[src/rtl/axicb_arb_pkg.sv]
// axicb_arb_pkg: shared state type, default priority width and one-hot decode
// used by the crossbar request arbiter.
package axicb_arb_pkg;

    typedef enum logic {ARB_IDLE, ARB_LOCKED} arb_state_e;

    localparam int PRIO_W_DEFAULT = 2;

    // Grant vectors are one-hot, so OR-ing the set indices yields the index.
    function automatic logic [3:0] oh2idx(input logic [15:0] oh);
        logic [3:0] idx;
        idx = '0;
        for (int i = 0; i < 16; i++)
            idx = oh[i] ? (idx | 4'(i)) : idx;
        return idx;
    endfunction

endpackage

[src/rtl/axicb_rr_picker.sv]
// axicb_rr_picker: picks the first request strictly above ptr_i, wrapping,
// via a priority encoder over the request vector duplicated to double width.
module axicb_rr_picker #(
    parameter int N  = 4,
    parameter int PW = 2
) (
    input  logic [N-1:0]  req_i,
    input  logic [PW-1:0] ptr_i,
    output logic [N-1:0]  gnt_o
);

    logic [2*N-1:0] dbl;

    always_comb begin
        dbl   = {req_i, req_i};
        gnt_o = '0;
        for (int i = 2*N-1; i >= 0; i--)
            gnt_o = (dbl[i] && i > int'(ptr_i)) ? (N'(1) << (i % N)) : gnt_o;
    end

endmodule

[src/rtl/axicb_req_arbiter.sv]
// axicb_req_arbiter: round-robin merge of NB_REQ valid/ready streams, grant locked per burst.
// Define AXICB_ARB_PRIO_EN to add i_prio and pre-filter to the highest valid priority.
module axicb_req_arbiter
    import axicb_arb_pkg::*;
#(
    parameter int NB_REQ     = 4,
    parameter int DATA_BUS_W = 8
`ifdef AXICB_ARB_PRIO_EN
    , parameter int PRIO_W   = PRIO_W_DEFAULT
`endif
) (
    input  logic                         aclk,
    input  logic                         aresetn,
    input  logic                         srst,
    input  logic [NB_REQ-1:0]            i_valid,
    output logic [NB_REQ-1:0]            i_ready,
    input  logic [NB_REQ*DATA_BUS_W-1:0] i_data,
    input  logic [NB_REQ-1:0]            i_last,
`ifdef AXICB_ARB_PRIO_EN
    input  logic [NB_REQ*PRIO_W-1:0]     i_prio,
`endif
    output logic                         o_valid,
    input  logic                         o_ready,
    output logic [DATA_BUS_W-1:0]        o_data,
    output logic                         o_last,
    output logic [NB_REQ-1:0]            o_grant,
    output logic                         busy
);

    localparam int PTR_W = $clog2(NB_REQ);

    arb_state_e        state_q, state_d;
    logic [NB_REQ-1:0] gnt_q, gnt_d, cand, win;
    logic [PTR_W-1:0]  rr_q, rr_d;
    logic              hs_last;

`ifdef AXICB_ARB_PRIO_EN
    logic [PRIO_W-1:0] top;

    always_comb begin
        top  = '0;
        cand = '0;
        for (int k = 0; k < NB_REQ; k++)
            top = (i_valid[k] && i_prio[k*PRIO_W +: PRIO_W] > top) ? i_prio[k*PRIO_W +: PRIO_W] : top;
        for (int k = 0; k < NB_REQ; k++)
            cand[k] = i_valid[k] && (i_prio[k*PRIO_W +: PRIO_W] == top);
    end
`else
    assign cand = i_valid;
`endif

    axicb_rr_picker #(.N(NB_REQ), .PW(PTR_W)) u_pick (
        .req_i (cand),
        .ptr_i (rr_q),
        .gnt_o (win)
    );

    always_ff @(posedge aclk or negedge aresetn) begin
        if (!aresetn) begin
            state_q <= ARB_IDLE;
            gnt_q   <= '0;
            rr_q    <= PTR_W'(NB_REQ - 1);
        end else if (srst) begin
            state_q <= ARB_IDLE;
            gnt_q   <= '0;
            rr_q    <= PTR_W'(NB_REQ - 1);
        end else begin
            state_q <= state_d;
            gnt_q   <= gnt_d;
            rr_q    <= rr_d;
        end
    end

    // A presented but unfinished beat locks its winner so valid/data stay stable.
    always_comb begin
        hs_last = o_valid && o_ready && o_last;
        rr_d    = hs_last ? PTR_W'(oh2idx(16'(o_grant))) : rr_q;
        state_d = state_q;
        gnt_d   = gnt_q;
        if (state_q == ARB_IDLE) begin
            state_d = (o_valid && !hs_last) ? ARB_LOCKED : ARB_IDLE;
            gnt_d   = (o_valid && !hs_last) ? win : '0;
        end else if (hs_last) begin
            state_d = ARB_IDLE;
            gnt_d   = '0;
        end
    end

    always_comb begin
        o_grant = (state_q == ARB_LOCKED) ? gnt_q : win;
        o_valid = |(i_valid & o_grant);
        o_data  = '0;
        o_last  = 1'b0;
        for (int k = 0; k < NB_REQ; k++) begin
            o_data = o_grant[k] ? (o_data | i_data[k*DATA_BUS_W +: DATA_BUS_W]) : o_data;
            o_last = o_last | (o_grant[k] & i_last[k]);
        end
        i_ready = o_grant & {NB_REQ{o_ready}};
        busy    = (state_q == ARB_LOCKED);
    end

endmodule

[config.mk]
export PLATFORM = ihp-sg13g2
export DESIGN_NAME = axicb_req_arbiter
export DESIGN_NICKNAME = d
export VERILOG_FILES = /design/src/rtl/axicb_arb_pkg.sv /design/src/rtl/axicb_rr_picker.sv /design/src/rtl/axicb_req_arbiter.sv
export SDC_FILE = /design/constraint.sdc
export NUM_CORES = 1
export LEC_CHECK = 0
export ABC_AREA = 1
export BUFFER_PORTS_ARGS = -buffer_cell sg13g2_buf_2
export CAP_MARGIN = 15
export CORE_AREA = 20 20 83 86
export CTS_BUF_LIST = sg13g2_buf_4 sg13g2_buf_8
export DETAILED_ROUTE_END_ITERATION = 6
export DIE_AREA = 0 0 103 106
export PLACE_DENSITY = 0.72
export SLEW_MARGIN = 10
export SYNTH_ARGS = -nofsm -noshare
export SYNTH_HDL_FRONTEND = slang
export SYNTH_SLANG_ARGS = --single-unit
[constraint.sdc]
create_clock -name aclk -period 1.2 [get_ports aclk]
set_input_delay 0.06 -clock aclk [delete_from_list [all_inputs] [get_ports aclk]]
set_output_delay 0.06 -clock aclk [all_outputs]
set_load 0.005 [all_outputs]
==> results of run 1 <==
==> power breakdown <==
| part | internal [W] | switching (W) |
|---|---|---|
| clock | 0.0000938 | 0.0000580 |
| combinational | 0.000206 | 0.000201 |
| sequential | 0.000338 | 0.00000744 |
| total | 0.000638 | 0.000266 |
==> per-layer routing <==
layer	vias up	part of all wire (%)	GRT usage (%)
Metal2	523	65	20.4
Metal4	0	4.0	0.230
Metal5	-	0	0
Metal1	582	-	-
Metal3	39	31	7.27
==> worst reg2reg max path: cells and delay by family, from the launching register on <==
family	cells	stage delay, ps
simple gates	11	730
buf+inv	3	240
flops	1	190
==> cells by family (layout without fill, tap and decap cells) <==
group / after synthesis / in the layout / synth area share [%]
compound gates: 19 / 19 / 15.1
buf+inv: 18 / 110 / 10.7
flops: 7 / 7 / 26.3
simple gates: 75 / 75 / 47.9
==> through the flow <==
step / TNS (ps) / power (W) / cell area, sq um / setup WS [ps]
2_1_floorplan: 0 / 0.000507 / 1310 / 44.5
3_3_place_gp: -457 / 0.000677 / 1980 / -98.1
3_5_place_dp: -784 / 0.000684 / 1980 / -140
4_1_cts: -7.22 / 0.000873 / 2150 / -5.97
5_1_grt: -2080 / 0.000955 / 2260 / -161
6_report: -334 / 0.000904 / 2260 / -56.9
==> layout make-up <==
| type | instances | area, sq um | share of cell area [%] |
|---|---|---|---|
| Multi-Input combinational cell | 94 | 904 | 39.9 |
| Timing Repair Buffer | 93 | 884 | 39.0 |
| Sequential cell | 7 | 347 | 15.3 |
| Inverter | 13 | 81.6 | 3.61 |
| Clock buffer | 3 | 43.5 | 1.92 |
| Clock inverter | 1 | 5.44 | 0.240 |
==> flip-flops by register name, indices dropped and copies added, names as in the netlist <==
name / count
rr_q: 2
busy: 1
gnt_q: 4
==> path summary, 6_finish.rpt <==
path	to	slack (ps)	cells past startpoint
setup / recovery	gnt_q[1]	-60	14
hold / removal	busy	100	4
setup reg to reg	gnt_q[1]	-60	14
hold reg to reg	gnt_q[3]	300	2
max in group asynchronous	gnt_q[0]	1040	1
min in group asynchronous	rr_q[0]	130	1
==> timing repair <==
item                                    4_1_cts  5_1_grt
setup buffers                                 4        7
endpoints found under the setup margin       19       20
pin swaps                                     8       16
gates resized for setup                      20       15
==> layout by cell type (no fill, tap or decap), types with 4 or more instances in the layout <==
| cell | Yosys | final |
|---|---|---|
| inv_1 | 10 | 10 |
| nor2_1 | 9 | 6 |
| nand3b_1 | 4 | 4 |
| nand3_1 | 4 | 4 |
| dfrbpq_1 | 7 | 5 |
| nand4_1 | 5 | 5 |
| nand2_1 | 44 | 28 |
| buf_2 | 0 | 67 |
| nand2_2 | 7 | 23 |
| nor2_2 | 1 | 4 |
| buf_1 | 3 | 22 |
| a22oi_1 | 14 | 14 |
==> results_dict.tcl, run 1 <==
set metrics [dict create \
    top_level_ports 63 \
    violations "negative setup slack" \
    drc 0 \
    yosys.area.top_type "dfrbpq_1" \
    routedWlPerCell_um 24.0 \
    powerDensity_nw_per_um2 399 \
    initial_core_util_pct 34.6 \
    postSynthAreaPerCell_sq_um 11.0 \
    yosys-top-cells-area "dfrbpq_1 26%, nand2_1 24%, a22oi_1 12%" \
    synthFlopType "dfrbpq_1" \
    relSlewSlack_pct 94.6 \
    regToRegStartpoint "rr_q[0]" \
    drv_cap 0 \
    die_h_um 106 \
    routed_via_density 5.42 \
    ctsHtreeMaxLevel 1 \
    die_w_um 103 \
    synthToLayoutAreaGrowth_pct 73.3 \
    critical_path_buf_inv_count 3 \
    place_hpwl_mm 4.13 \
    wl_metal4_um 202 \
    cts_buffers 3 \
    dr.pass1.iters 4 \
    cpPeakStageDelay_ps 190 \
    worstSetupPathType "reg2reg" \
    hold_path.startpoint "srst" \
    crit_fanout 5 \
    ir_worst_vdd_mv 4.56 \
    place_congestion 0.543 \
    outcome "complete, but fails checks" \
    syn_inst 119 \
    finalHoldViolCount 0 \
    cp_top_family "simple AND/OR/NAND/NOR gates" \
    wl_mm 5.07 \
    endpoint_kind "flip-flop" \
    drv_slew 0 \
    dieArea_sq_um 10900 \
    fillers 230 \
    fin_ws_ps -56.9 \
    nets 256 \
    route.metal3.wl_mm 1.57 \
    wirelength_metal2_mm 3.29 \
    clk_path_buf_depth 2 \
    synth_common_cells "44 x nand2_1, 14 x a22oi_1, 10 x inv_1" \
    track_usage_pct 6.44 \
    max_freq_mhz 796 \
    antenna_found_initial 0 \
    fin_cells 211 \
    drv_fanout 0 \
    vias 1144 \
    post_synth_num_cell_types 18 \
    rows 16 \
    holdBufCountCts 0 \
    rsz0062_at_grt "yes" \
    clkTransAtPathRegs_ps 40 \
    hp-class "in2reg" \
    num_antenna_cells 0 \
    syn_area_sq_um 1310 \
    cts_tree "done" \
    clock_latency_ps 160 \
    grt_pass1_wl_mm 7.56 \
    cp.required_ps 1240 \
    final_core_utilization_pct 60.0 \
    drive_above_1_share_pct 52.1 \
    cp_slowest_cell "dfrbpq_2" \
    setup_viol 15 \
    holdWs_ps 101 \
    synth_top_area_share_pct 26.3 \
    root_buffer "buf_4" \
    period_minus_slack_ps 1260 \
    arrival_ps 1300 \
    synthesis.nets 163 \
    ys_seq_area_share_pct 26.3 \
    path_common_cell "nand2_2" \
    fin_crit_sh_pct 105 \
    grt-ovfl-total 0 \
    grt_max_degree 9 \
    leakage_nw 108 \
    worst_pin_slew_ps 135 \
    crit_start "rr_q[0]" \
    core_area_sq_um 3770 \
    grt_pass1_vias 1097 \
    dp.cells 199 \
    yosysMostFrequentCell "nand2_1" \
    finClkSkew_ps 1.54 \
    path_cells "inv_2 -> nand2_2 -> nand2_2 -> nand2_2 -> nand2_1 -> nand2_2 -> nand2_2 -> nand2_1 -> nand4_1 -> buf_2 -> nand2_2 -> buf_1 -> nand4_1 -> nand2_1" \
    cp-start-kind "flip-flop" \
    cts_num_sinks 7 \
    yosysWarnings 1 \
    route.antenna.remaining_nets 0 \
    drtIter0Drc 63 \
    yosys_register_bits 7 \
    well_tap_count 0 \
    portBuffers 62 \
]
Note: power is estimated with default switching activity, not from simulation.
==> run 2, diff against run 1 <==
Settings changed: SETUP_SLACK_MARGIN set to 0.2.
==> results_dict.tcl, run 2 (synthesized netlist as in run 1, its figures left out) <==
set metrics [dict create \
    leakage_nw 96.0 \
    hp-class "in2reg" \
    cp-start-kind "flip-flop" \
    portBuffers 62 \
    clk_path_buf_depth 2 \
    place_congestion 0.583 \
    fin_cells 237 \
    relSlewSlack_pct 93.8 \
    die_w_um 103 \
    wl_mm 6.79 \
    regToRegStartpoint "rr_q[1]" \
    reg2reg_depth 13 \
    initial_core_util_pct 34.6 \
    holdWs_ps 109 \
    outcome "complete, but fails checks" \
    violations "negative setup slack" \
    fin_crit_sh_pct 117 \
    drv_cap 0 \
    top_level_ports 63 \
    final_common_cell "buf_2" \
    grt_max_degree 9 \
    most-common-layout-cells "68 x buf_2, 36 x buf_1, 26 x nand2_2" \
    cts_buffers 3 \
    nets 282 \
    drv_slew 0 \
    arrival_ps 1340 \
    core_area_sq_um 3770 \
    grt-ovfl-total 0 \
    crit_end "o_data[5]" \
    top_register "gnt_q" \
    clock_latency_ps 160 \
    grt_pass1_vias 1298 \
    fin_ws_ps -198 \
    finalHoldViolCount 0 \
    dieArea_sq_um 10900 \
    grt_pass1_wl_mm 9.09 \
    track_usage_pct 7.72 \
    ir_worst_vdd_mv 6.12 \
    rows 16 \
    path_cells "inv_2 -> buf_1 -> buf_1 -> nand2_1 -> nand2_2 -> nand2_2 -> buf_1 -> buf_2 -> buf_8 -> a22oi_1 -> nand2_1 -> buf_2" \
    drc 0 \
    rrSetupSlack_ps -200 \
    cts_tree "done" \
    routed_via_density 5.92 \
    well_tap_count 0 \
    synthToLayoutAreaGrowth_pct 108 \
    crit_fanout 5 \
    holdBufCountCts 0 \
    largest_register_ffs 4 \
    dp.cells 196 \
    route.antenna.remaining_nets 0 \
    finish.instance_area_sq_um 2720 \
    place_hpwl_mm 4.23 \
    ctsHtreeMaxLevel 1 \
    dpl_cell_area_sq_um 1970 \
    cts_num_sinks 7 \
    clkTransAtPathRegs_ps 40 \
    die_h_um 106 \
    endpoint_kind "output pin" \
    setup_viol 20 \
    hold_depth 4 \
    routedWlPerCell_um 28.6 \
    rsz0062_at_grt "yes" \
    worstSetupPathType "reg2out" \
    cpPeakStageDelay_ps 200 \
    drtIter0Drc 133 \
    reg2reg_to "gnt_q[1]" \
    max_freq_mhz 715 \
    antenna_found_initial 0 \
    num_antenna_cells 0 \
    path_common_cell "buf_1" \
    drv_fanout 0 \
    finClkSkew_ps 2.91 \
    vias 1404 \
    cp.required_ps 1140 \
    period_minus_slack_ps 1400 \
    root_buffer "buf_4" \
    crit_start "rr_q[1]" \
    drive_above_1_share_pct 57.4 \
    dr.pass1.iters 4 \
    cp_slowest_cell "dfrbpq_2" \
    powerDensity_nw_per_um2 391 \
    worst_pin_slew_ps 155 \
]
-- run 2: cell count changes in the layout (fill, tap and decap cells not counted), sizes merged --
cell	previous run	this run
buf	96	122
-- run 2: routing by layer --
metal	routed length [um]	vias to the layer above	GRT usage [%]
Metal1	-	639	-
Metal2	3840	664	24.0
Metal3	2120	99	8.62
Metal4	818	2	0.782
Metal5	11	-	0
-- run 2: where the power goes --
group	total [W]	switching [W]	internal, W
logic	0.000563	0.000261	0.000302
registers	0.000346	0.00000756	0.000339
clock network	0.000156	0.0000618	0.0000939
total	0.00107	0.000331	0.000735
-- run 2: how the worst min path moves through the flow --
stage             from       end  slack, ps
2_1_floorplan  aresetn  gnt_q[0]        160
3_3_place_gp      srst  gnt_q[0]        270
3_5_place_dp      srst  gnt_q[0]        280
4_1_cts           srst  gnt_q[0]        100
5_1_grt           srst  gnt_q[0]        120
6_report          srst  gnt_q[0]        110
-- run 2: through the flow --
step / setup TNS (ps) / setup slack, ps / power, W / util (%)
finish: -3160 / -198 / 0.00107 / 72.2
global route: -4850 / -308 / 0.00111 / 72.2
CTS: -267 / -43.1 / 0.000953 / 65.4
detailed placement: -723 / -101 / 0.000685 / 52.1
global placement: -324 / -54.4 / 0.000674 / 52.1
floorplan: 0 / 89.9 / 0.000517 / -
-- run 2: critical path, delay by kind of cell, from the launching register on --
family / cells / cell delay, ps
compound gates: 1 / 80
simple gates: 4 / 330
flops: 1 / 200
buf+inv: 7 / 570
-- run 2: timing repair --
| action | 4_1_cts | 5_1_grt |
|---|---|---|
| endpoints found under the setup margin | 24 | 25 |
| pin swaps | 26 | 23 |
| gates resized for setup | 49 | 23 |
| gates cloned | 0 | 0 |
| endpoints found under the hold margin | 0 | 0 |
| setup buffers | 26 | 11 |
-- run 2: area by class of cell --
type	instances	area, sq um
inverters	13	105
fillers	180	1050
clock inverters	1	5.44
clock buffers	3	43.5
multi-input cells	94	933
flip-flops and latches	7	348
repair buffers	119	1290
